**src/rtl/id_exe_reg_pkg.sv**
```systemverilog
// Shared definitions for the ID/EXE pipeline register: execute command encodings,
// status flag positions and the registered payload layout.
package id_exe_reg_pkg;

  localparam int unsigned PC_W     = 32;
  localparam int unsigned DATA_W   = 32;
  localparam int unsigned CMD_W    = 4;
  localparam int unsigned REG_W    = 4;
  localparam int unsigned SHIFT_W  = 12;
  localparam int unsigned IMM24_W  = 24;
  localparam int unsigned STATUS_W = 4;

  // Flag positions inside the {N,Z,C,V} status word
  localparam int unsigned STATUS_N = 3;
  localparam int unsigned STATUS_Z = 2;
  localparam int unsigned STATUS_C = 1;
  localparam int unsigned STATUS_V = 0;

  typedef enum logic [CMD_W-1:0] {
    EXE_NOP = 4'b0000,
    EXE_MOV = 4'b0001,
    EXE_ADD = 4'b0010,
    EXE_ADC = 4'b0011,
    EXE_SUB = 4'b0100,
    EXE_SBC = 4'b0101,
    EXE_AND = 4'b0110,
    EXE_ORR = 4'b0111,
    EXE_EOR = 4'b1000,
    EXE_MVN = 4'b1001
  } exe_cmd_e;

  typedef struct packed {
    logic [PC_W-1:0]    pc;
    logic [DATA_W-1:0]  val_rn;
    logic [DATA_W-1:0]  val_rm;
    logic [CMD_W-1:0]   exe_cmd;
    logic               wb_en;
    logic               mem_r_en;
    logic               mem_w_en;
    logic               b;
    logic               s;
    logic               valid;
    logic               imm;
    logic [SHIFT_W-1:0] shift_operand;
    logic [IMM24_W-1:0] signed_imm_24;
    logic [REG_W-1:0]   dest;
    logic [REG_W-1:0]   src1;
    logic [REG_W-1:0]   src2;
  } id_exe_t;

endpackage

```
**src/rtl/id_exe_reg_status_reg.sv**
```systemverilog
// Status flag register with load enable; cleared asynchronously on reset.
module status_reg
  import id_exe_reg_pkg::*;
(
  input  logic                clk,
  input  logic                rst_n,
  input  logic                ld,
  input  logic [STATUS_W-1:0] d,
  output logic [STATUS_W-1:0] q
);

  always_ff @(posedge clk or negedge rst_n) begin
    if (!rst_n) begin
      q <= '0;
    end else if (ld) begin
      q <= d;
    end
  end

endmodule

```
**src/rtl/id_exe_reg.sv**
```systemverilog
// ID/EXE pipeline register with flush/freeze control, bubble propagation and
// the processor status flags written back from the execute stage.
module id_exe_reg
  import id_exe_reg_pkg::*;
(
  input  logic                clk,
  input  logic                rst,
  input  logic                flush,
  input  logic                freeze,
  input  logic [31:0]         pc_in,
  input  logic [31:0]         val_rn_in,
  input  logic [31:0]         val_rm_in,
  input  logic [3:0]          exe_cmd_in,
  input  logic                wb_en_in,
  input  logic                mem_r_en_in,
  input  logic                mem_w_en_in,
  input  logic                b_in,
  input  logic                s_in,
  input  logic                valid_in,
  input  logic                imm_in,
  input  logic [11:0]         shift_operand_in,
  input  logic [23:0]         signed_imm_24_in,
  input  logic [3:0]          dest_in,
  input  logic [3:0]          src1_in,
  input  logic [3:0]          src2_in,
  input  logic [3:0]          status_in,
  output logic [31:0]         pc_out,
  output logic [31:0]         val_rn_out,
  output logic [31:0]         val_rm_out,
  output logic [3:0]          exe_cmd_out,
  output logic                wb_en_out,
  output logic                mem_r_en_out,
  output logic                mem_w_en_out,
  output logic                b_out,
  output logic                s_out,
  output logic                valid_out,
  output logic                imm_out,
  output logic [11:0]         shift_operand_out,
  output logic [23:0]         signed_imm_24_out,
  output logic [3:0]          dest_out,
  output logic [3:0]          src1_out,
  output logic [3:0]          src2_out,
  output logic [3:0]          status_out,
  output logic                carry_out
);

  id_exe_t             in_pkt;
  id_exe_t             pipe_d;
  id_exe_t             pipe_q;
  logic                status_ld_c;
  logic [STATUS_W-1:0] status_q;

  // Next pipeline contents: flush beats freeze; invalid slots carry no side effects
  always_comb begin
    in_pkt               = '0;
    in_pkt.pc            = pc_in;
    in_pkt.val_rn        = val_rn_in;
    in_pkt.val_rm        = val_rm_in;
    in_pkt.exe_cmd       = exe_cmd_in;
    in_pkt.wb_en         = wb_en_in;
    in_pkt.mem_r_en      = mem_r_en_in;
    in_pkt.mem_w_en      = mem_w_en_in;
    in_pkt.b             = b_in;
    in_pkt.s             = s_in;
    in_pkt.valid         = valid_in;
    in_pkt.imm           = imm_in;
    in_pkt.shift_operand = shift_operand_in;
    in_pkt.signed_imm_24 = signed_imm_24_in;
    in_pkt.dest          = dest_in;
    in_pkt.src1          = src1_in;
    in_pkt.src2          = src2_in;
    if (!valid_in) begin
      in_pkt.wb_en    = 1'b0;
      in_pkt.mem_r_en = 1'b0;
      in_pkt.mem_w_en = 1'b0;
      in_pkt.b        = 1'b0;
      in_pkt.s        = 1'b0;
    end

    pipe_d = pipe_q;
    if (flush) begin
      pipe_d = '0;
    end else if (!freeze) begin
      pipe_d = in_pkt;
    end
  end

  always_ff @(posedge clk or negedge rst) begin
    if (!rst) begin
      pipe_q <= '0;
    end else begin
      pipe_q <= pipe_d;
    end
  end

  assign pc_out            = pipe_q.pc;
  assign val_rn_out        = pipe_q.val_rn;
  assign val_rm_out        = pipe_q.val_rm;
  assign exe_cmd_out       = pipe_q.exe_cmd;
  assign wb_en_out         = pipe_q.wb_en;
  assign mem_r_en_out      = pipe_q.mem_r_en;
  assign mem_w_en_out      = pipe_q.mem_w_en;
  assign b_out             = pipe_q.b;
  assign s_out             = pipe_q.s;
  assign valid_out         = pipe_q.valid;
  assign imm_out           = pipe_q.imm;
  assign shift_operand_out = pipe_q.shift_operand;
  assign signed_imm_24_out = pipe_q.signed_imm_24;
  assign dest_out          = pipe_q.dest;
  assign src1_out          = pipe_q.src1;
  assign src2_out          = pipe_q.src2;

  // The instruction sitting in execute commits its flags even when the incoming one is flushed
  assign status_ld_c = pipe_q.s & pipe_q.valid & ~freeze;

  status_reg u_status_reg (
    .clk   (clk),
    .rst_n (rst),
    .ld    (status_ld_c),
    .d     (status_in),
    .q     (status_q)
  );

  assign status_out = status_q;
  assign carry_out  = status_q[STATUS_C];

endmodule

```
**config.mk**
```make
export PLATFORM = asap7
export DESIGN_NAME = id_exe_reg
export DESIGN_NICKNAME = d
export VERILOG_FILES = /design/src/rtl/id_exe_reg_pkg.sv /design/src/rtl/id_exe_reg_status_reg.sv /design/src/rtl/id_exe_reg.sv
export SDC_FILE = /design/constraint.sdc
export NUM_CORES = 1
export LEC_CHECK = 0
export ABC_AREA = 1
export BUFFER_PORTS_ARGS = -buffer_cell BUFx2_ASAP7_75t_R
export CORE_ASPECT_RATIO = 0.5
export CORE_MARGIN = 3
export CORE_UTILIZATION = 35
export CORNER = BC
export CTS_BUF_LIST = BUFx4_ASAP7_75t_R
export DETAILED_ROUTE_END_ITERATION = 10
export PLACE_DENSITY = 0.7
export SETUP_SLACK_MARGIN = 10.0
export SYNTH_ARGS = -nofsm -noshare
export SYNTH_HDL_FRONTEND = slang
export SYNTH_HIERARCHICAL = 1
export SYNTH_MINIMUM_KEEP_SIZE = 0
export SYNTH_SLANG_ARGS = --single-unit
```
**constraint.sdc**
```tcl
# times in ps, capacitances in fF
create_clock -name clk -period 127 [get_ports clk]
set_input_delay 6.35 -clock clk [delete_from_list [all_inputs] [get_ports clk]]
set_output_delay 6.35 -clock clk [all_outputs]
set_load 0.5 [all_outputs]
```
==> flow_metrics.tcl, run 1 <==
set metrics [dict create \
    status "finished with violations" \
    violations "negative hold slack, negative setup slack" \
    dpl_worst_slack_ps 4.06 \
    rsz0062_at_grt "true" \
    drc 0 \
    slew_headroom_pct 69.2 \
    synthCells 684 \
    p_per_area_nw_per_um2 20000 \
    firstDrtPassIters 4 \
    grt_pass1_wl_um 5550 \
    place_inst 1252 \
    rows 44 \
    ys_ff_latch 159 \
    worstPathMaxFanout 2 \
    worstSetupStartpointType "flop" \
    cts_sinks 159 \
    crit_path_end_kind "output pin" \
    worstPathRequired_ps 121 \
    worst_slack_ps -17.2 \
    drt.antenna.violating_nets 0 \
    drt-initial-drc-count 237 \
    synthesis.area_um2 104 \
    finalSetupViolations 164 \
    synth-seq-area-share_pct 57.7 \
    ys_top_cells_by_area "DFFASRHQNx1 (58%), OAI22x1 (21%), INVx1 (13%)" \
    coreArea_um2 289 \
    grt_overflow 0 \
    fin_tns_setup_ps -1155 \
    cts_tree "built" \
    timing.final.max_slew_violations 0 \
    critPathKind "reg -> out" \
    final_common_cell "BUFx2" \
    synth_top_area_share_pct 57.7 \
    yosysUniqueCellTypes 15 \
    dp_hpwl_um 2770 \
    finalHoldViolCount 9 \
    via_count 12322 \
    viasPerCell 5.85 \
    grt_pass1_vias 10166 \
    power_leakage_uw 0.106 \
    portBuffers 322 \
    htree_levels 4 \
    clock_skew_ps 1.16 \
    clk_latency_ps 56 \
    ys.warnings.count 33 \
    drt-total-wl_um 4830 \
    period_minus_slack_ps 144 \
    routed-wl-m3_um 2660 \
    drive_gt1_share_pct 60.6 \
    irDropWorstVdd_mv 7.58 \
    grt_max_degree 25 \
    hp-class "in -> reg" \
    cts_root_buffer "BUFx4" \
    ff2ff_setup_slack_ps -12 \
    worstMarginPinSlew_ps 98.4 \
    gp_congestion 0.583 \
    dr.max_layer_used "M7" \
    total_power_uw 4080 \
    wire_per_inst_um 2.30 \
    clk_path_buf_depth 2 \
    start_util_pct 36.1 \
    grt.total_usage_pct 8.22 \
    yosys.area.top_type "DFFASRHQNx1" \
    dieArea_um2 554 \
    drv_cap 0 \
    m2Wirelength_um 1080 \
    holdWs_ps -17.9 \
    finalCritPeriodShare_pct 114 \
    diodes 0 \
    io_pins 323 \
    cts_buffers 17 \
    dr_wl_m4_um 372 \
    die_w_um 30.4 \
    crit_arrival_ps 138 \
    fmax_ghz 6.94 \
    fin_cells 2106 \
    clkTransAtPathRegs_ps 22 \
    final_nets 2168 \
    syn_to_final_growth_pct 95.4 \
    avgSynthCellArea_um2 0.153 \
    mostFrequentLayoutCells "BUFx2 (800), BUFx3 (364), INVx1 (312), DFFASRHQNx1 (159), TIEHIx1 (159)" \
    die_h_um 18.2 \
]
cell usage after synthesis, drive strengths merged:
library cell	count
DFFASRHQN	159
BUF	35
INV	316
OAI21	10
OAI22	149
NOR2	1
TIEHI	2
NAND3	5
NAND2	6
AND3	1
worst max-delay path, stage by stage (launching register included):
cell and delay, ps:
DFFASRHQNx1 51, INVx1 13, BUFx3 15
stage by stage:
stage | area (µm²) | util [%]
finish | 204 | 70.5
global route | 204 | 70.5
CTS | 175 | 60.4
detailed placement | 136 | 47.0
global placement | 136 | 47.0
floorplan | 111 | -
registers in the layout, indices dropped and copies added, names as in the netlist:
signal             count
signed_imm_24_out     24
wb_en_out              1
imm_out                1
exe_cmd_out            4
src1_out               4
mem_r_en_out           1
u_status_reg/q         4
pc_out                32
mem_w_en_out           1
shift_operand_out     12
src2_out               4
b_out                  1
dest_out               4
valid_out              1
val_rm_out            32
val_rn_out            32
s_out                  1
routing by layer:
layer  vias to the layer above  GRT usage (%)
M1                        4507              -
M4                         409           2.36
M3                        1049           18.2
M7                           -              0
M2                        6345           11.4
M6                           6              0
M5                           6           8.61
kinds of logic (layout without fill, tap and decap cells):
group | after synthesis | count (layout) | share of synthesized area [%]
simple gates | 13 | 13 | 1.77
compound gates | 159 | 159 | 21.9
flops | 159 | 159 | 57.7
other cells | 2 | 159 | 0.0838
buf+inv | 351 | 1528 | 18.5
power breakdown:
part	total, µW	switching, µW	internal (µW)
Combinational	1480	624	854
Clock	1140	756	382
Sequential	1460	80.3	1380
worst paths after layout:
kind	startpoint	end	cells after the start
worst max register to register	valid_out	u_status_reg/q[2]	6
worst min register to register	u_status_reg/q[1]	u_status_reg/q[1]	2
max in group asynchronous	rst	mem_w_en_out	6
worst min-delay path	status_in[0]	u_status_reg/q[0]	5
worst max-delay path	val_rm_out[30]	val_rm_out[30]	2
min in group asynchronous	rst	pc_out[31]	6
final cells by class:
type	instances	area, µm²
repair buffers	1180	92.5
tie cells	159	6.95
inverters	316	13.9
clock inverters	15	1.36
flip-flops and latches	159	60.3
multi-input cells	172	24.7
well taps	88	2.57
fillers	1090	85.3
clock buffers	17	1.74
timing repair:
| action | in CTS | in global routing |
|---|---|---|
| setup buffers | 140 | 43 |
| hold buffers | 287 | 352 |
| gates resized for setup | 162 | 0 |
| setup endpoints to repair | 164 | 164 |
| endpoints found under the hold margin | 318 | 100 |
No activity file was read; power rests on OpenSTA's default activity.
==> run 2, diff against run 1 <==
--- a/config.mk
+++ b/config.mk
@@ -13,8 +13,8 @@
 export CORNER = BC
 export CTS_BUF_LIST = BUFx4_ASAP7_75t_R
 export DETAILED_ROUTE_END_ITERATION = 10
+export MAX_ROUTING_LAYER = M5
 export PLACE_DENSITY = 0.7
-export SETUP_SLACK_MARGIN = 10.0
 export SYNTH_ARGS = -nofsm -noshare
 export SYNTH_HDL_FRONTEND = slang
 export SYNTH_HIERARCHICAL = 1
==> constraint.sdc (replaced) <==
# times in ps, capacitances in fF
create_clock -name clk -period 180 [get_ports clk]
set_input_delay 9 -clock clk [delete_from_list [all_inputs] [get_ports clk]]
set_output_delay 9 -clock clk [all_outputs]
set_load 0.5 [all_outputs]
==> run 2 against run 1 <==
Net effect:
- highest routed layer is now M5
- via count is 14% lower
- the run ends with negative hold slack unresolved
- largest cell class unchanged
- register-to-register slack improved by 29 ps
- first-iteration DRC count down 11%
- setup slack improved by 34 ps
- core utilization down 8.8 points
==> flow_metrics.tcl, run 2 (same netlist as run 1, synthesis figures left out) <==
set metrics [dict create \
    cpPeakStageDelay_ps 48 \
    ff2ff_setup_slack_ps 17 \
    status "finished with violations" \
    slew_headroom_pct 61.7 \
    grt_pass1_wl_um 5180 \
    post_cts_resized 0 \
    crit_path_end_kind "flop" \
    clock_skew_ps 2.60 \
    drc 0 \
    clk_path_buf_depth 2 \
    utilization_pct 61.7 \
    firstDrtPassIters 4 \
    crit_arrival_ps 206 \
    r2r_start "valid_out" \
    worstPathMaxFanout 8 \
    drt-total-wl_um 4000 \
    finalHoldViolCount 20 \
    cts_sinks 159 \
    post-cts-setup-buffers 0 \
    fmax_ghz 6.14 \
    cts_buffers 17 \
    critPathKind "reg -> reg" \
    viasPerCell 5.78 \
    rsz0062_at_grt "false" \
    grt_max_degree 37 \
    worstMarginPinSlew_ps 123 \
    path_cells "INVx1 -> AND3x1 -> BUFx3 -> NAND2x2 -> BUFx2 -> OAI21x1 -> BUFx2" \
    hold_buffers 256 \
    mostFrequentLayoutCells "BUFx2 (885), INVx1 (314), DFFASRHQNx1 (159), TIEHIx1 (159), OAI22x1 (149)" \
    p_per_area_nw_per_um2 14700 \
    start_util_pct 36.1 \
    critPathMostFrequentCell "BUFx2" \
    whs_path_depth 3 \
    htree_levels 4 \
    fin_cells 1833 \
    holdWs_ps -39.1 \
    via_count 10598 \
    drt.antenna.violating_nets 0 \
    diodes 0 \
    rr_worst_depth 7 \
    startpoint "valid_out" \
    cp_slowest_cell "DFFASRHQNx1" \
    worstSetupStartpointType "flop" \
    grt.total_usage_pct 9.89 \
    power_leakage_uw 0.0769 \
    timing.final.max_slew_violations 0 \
    rows 44 \
    wire_per_inst_um 2.18 \
    grt_pass1_vias 8997 \
    total_power_uw 2620 \
    clk_latency_ps 56 \
    cp_top_family "buffers and inverters" \
    period_minus_slack_ps 163 \
    finalCritPeriodShare_pct 90.4 \
    hold_end "pc_out[18]" \
    violations "negative hold slack" \
    die_w_um 30.4 \
    drv_cap 0 \
    r2r_end "u_status_reg/q[0]" \
    final_common_cell "BUFx2" \
    final_nets 1895 \
    fin_tns_setup_ps 0 \
    drive_gt1_share_pct 54.3 \
    gp_congestion 0.632 \
    cts_tree "built" \
    dp_hpwl_um 2660 \
    die_h_um 18.2 \
    cts_root_buffer "BUFx4" \
    irDropWorstVdd_mv 5.63 \
    hp-class "in -> reg" \
    drt-initial-drc-count 210 \
    coreArea_um2 289 \
    min_from "pc_in[18]" \
    worstPathRequired_ps 223 \
    syn_to_final_growth_pct 70.9 \
    place_inst 1237 \
    io_pins 323 \
    grt_overflow 0 \
    clkTransAtPathRegs_ps 18 \
    portBuffers 322 \
    finalSetupViolations 0 \
    dieArea_um2 554 \
    crit_buf_inv 4 \
]
## run 2: cell types whose count changed in the layout (fill, tap and decap cells not counted)
cell	delta
BUFx2	+85
BUFx3	-354
BUFx4	+3
BUFx6f	-4
CKINVDCx5p33	-1
INVx1	+2
INVx2	-2
INVx3	-1
INVx5	-1
## run 2: cell type report
class / instances / area (µm²)
Clock buffer: 20 / 2.04
Clock inverter: 12 / 0.860
Fill cell: 1245 / 111
Inverter: 316 / 13.9
Multi-Input combinational cell: 172 / 24.7
Sequential cell: 159 / 60.3
Tap cell: 88 / 2.57
Tie cell: 159 / 6.95
Timing Repair Buffer: 907 / 67.1
## run 2: where the power goes
group	internal, µW	leakage (µW)	switching [µW]	total, µW
combinational	424	0.0578	359	783
clock	295	0.00209	493	788
sequential	975	0.0170	71.9	1050
total	1690	0.0769	924	2620
## run 2: worst max-delay path by stage
stage | to | depth (start not counted)
6_report | u_status_reg/q[0] | 7
5_1_grt | u_status_reg/q[0] | 7
4_1_cts | valid_out | 2
3_5_place_dp | pc_out[29] | 5
3_3_place_gp | pc_out[26] | 5
2_1_floorplan | u_status_reg/q[2] | 5
## run 2: worst register-to-register path: stages, from the launching register on
cell         delay [ps]
DFFASRHQNx1          48
INVx1                13
AND3x1               20
BUFx3                25
NAND2x2               9
BUFx2                15
OAI21x1               6
BUFx2                15
## run 2: metrics by stage
step	setup slack (ps)	area (µm²)
floorplan	59.4	111
global placement	32.6	134
detailed placement	30.3	134
CTS	35.0	156
global route	11.8	178
finish	17.2	178
## run 2: layer usage
metal  vias to the layer above  share of wire [%]  routed length, µm  GRT usage, %
M1                        3961                  -                  -             -
M2                        5600                 24                958          10.9
M3                         709                 55               2200          17.3
M4                         328                6.5                260          2.18
M5                           0                 14                580          6.99
M6                           0                  0                  0             -
M7                           -                  0                  0             -
==> run 3, diff against run 2 <==
--- a/config.mk
+++ b/config.mk
@@ -13,6 +13,7 @@
 export CORNER = BC
 export CTS_BUF_LIST = BUFx4_ASAP7_75t_R
 export DETAILED_ROUTE_END_ITERATION = 10
+export HOLD_SLACK_MARGIN = 6.0
 export MAX_ROUTING_LAYER = M5
 export PLACE_DENSITY = 0.7
 export SYNTH_ARGS = -nofsm -noshare
==> run 3 against run 2 <==
Net effect:
- the flow still finishes with violations (negative hold slack)
- sequential share of layout area hardly changed
- global-route usage hardly changed
- maximum frequency is 0.36% higher
- critical endpoint unchanged
- largest power group unchanged
==> flow_metrics.tcl, run 3 (same netlist as run 1, synthesis figures left out) <==
set metrics [dict create \
    finalInstanceArea_um2 179 \
    htree_levels 4 \
    period_minus_slack_ps 162 \
    cts_sinks 159 \
    grt_overflow 0 \
    cts_root_buffer "BUFx4" \
    fin_cells 1835 \
    grt_pass1_vias 9006 \
    place_inst 1237 \
    hold_buffers 258 \
    critPathKind "reg -> reg" \
    finalHoldViolCount 20 \
    ff_latch_area_um2 60.3 \
    critPathMostFrequentCell "BUFx2" \
    final_common_cell "BUFx2" \
    start_util_pct 36.1 \
    grt_max_degree 37 \
    portBuffers 322 \
    drt-total-wl_um 4010 \
    worstPathRequired_ps 223 \
    fmax_ghz 6.17 \
    rows 44 \
    power_leakage_uw 0.0770 \
    path_cells "INVx1 -> AND3x1 -> BUFx3 -> NAND2x2 -> BUFx2 -> OAI21x1 -> BUFx2" \
    irDropWorstVdd_mv 6.86 \
    worstPathMaxFanout 8 \
    drc 0 \
    diodes 0 \
    die_h_um 18.2 \
    cp_slowest_cell "DFFASRHQNx1" \
    hp-class "in -> reg" \
    finalSetupViolations 0 \
    drt-initial-drc-count 210 \
    finalCritPeriodShare_pct 90.1 \
    final_nets 1897 \
    fin_tns_setup_ps 0 \
    syn_to_final_growth_pct 71.1 \
    mostFrequentLayoutCells "BUFx2 (887), INVx1 (314), DFFASRHQNx1 (159), TIEHIx1 (159), OAI22x1 (149)" \
    drive_gt1_share_pct 54.3 \
    wire_per_inst_um 2.18 \
    violations "negative hold slack" \
    clk_latency_ps 56 \
    worst_slack_ps 17.8 \
    post_cts_resized 0 \
    cts_buffers 17 \
    cts_tree "built" \
    worstSetupStartpointType "flop" \
    nFillCells 1234 \
    clock_skew_ps 2.68 \
    p_per_area_nw_per_um2 14700 \
    crit_path_end_kind "flop" \
    via_count 10592 \
    coreArea_um2 289 \
    holdWs_ps -39.2 \
    worstMarginPinSlew_ps 119 \
    die_w_um 30.4 \
    firstDrtPassIters 4 \
    dpl_worst_slack_ps 30.3 \
    grt.total_usage_pct 9.92 \
    dp_hpwl_um 2660 \
    gp_congestion 0.632 \
    multi_input_area_um2 24.7 \
    crit_arrival_ps 205 \
    io_pins 323 \
    dieArea_um2 554 \
    clkTransAtPathRegs_ps 19 \
    slew_headroom_pct 62.7 \
    post-cts-setup-buffers 0 \
    drv_cap 0 \
    timing.final.max_slew_violations 0 \
    status "finished with violations" \
    cpPeakStageDelay_ps 48 \
    rsz0062_at_grt "false" \
    drt.antenna.violating_nets 0 \
    viasPerCell 5.77 \
    clk_path_buf_depth 2 \
    dpl_cell_area_um2 134 \
    grt_pass1_wl_um 5190 \
]
[run 3: cell count changes in the layout (fill, tap and decap cells not counted), sizes merged]
cell and delta:
BUF +2
[run 3: area by class of cell]
class                   count  share of cell area (%)
tie cells                 159                    3.89
flip-flops and latches    159                    33.7
clock inverters            12                   0.482
clock buffers              20                    1.14
multi-input cells         172                    13.9
repair buffers            909                    37.7
well taps                  88                    1.44
inverters                 316                    7.78
[run 3: through the flow]
| step | utilization [%] | total power, µW |
|---|---|---|
| 2_1_floorplan | - | 1340 |
| 3_3_place_gp | 46.5 | 1560 |
| 3_5_place_dp | 46.5 | 1560 |
| 4_1_cts | 54.0 | 2460 |
| 5_1_grt | 61.7 | 2710 |
| 6_report | 61.7 | 2620 |
[run 3: final timing paths]
| check | to | from | slack [ps] | cells past startpoint |
|---|---|---|---|---|
| min | pc_out[18] | pc_in[18] | -39 | 3 |
| max reg2reg | u_status_reg/q[0] | valid_out | 18 | 7 |
| min reg2reg | pc_out[17] | pc_out[17] | 39 | 1 |
| max | u_status_reg/q[0] | valid_out | 18 | 7 |
| min in group asynchronous | pc_out[10] | rst | 17 | 6 |
| max in group asynchronous | val_rn_out[19] | rst | 109 | 6 |
[run 3: worst max-delay path, delay by kind of cell, from the launching register on]
kind	cells	cell delay (ps)
simple gates	2	27
compound gates	1	6
flops	1	48
buf+inv	4	67
[run 3: routing by layer]
metal  share of wire (%)  global-route usage (%)  up-vias  routed length (µm)
M2                    24                    11.0     5550                 952
M6                     0                       -        0                   0
M1                     -                       -     3965                   -
M4                   6.6                    2.16      341                 264
M5                    15                    6.82        0                 584
M7                     0                       -        -                   0
M3                    55                    17.5      736                2210
[run 3: report_power, final]
part	leakage (µW)	switching, µW	internal, µW
Sequential	0.0170	72.1	975
Clock	0.00209	494	295
Combinational	0.0579	359	425
Total	0.0770	925	1690
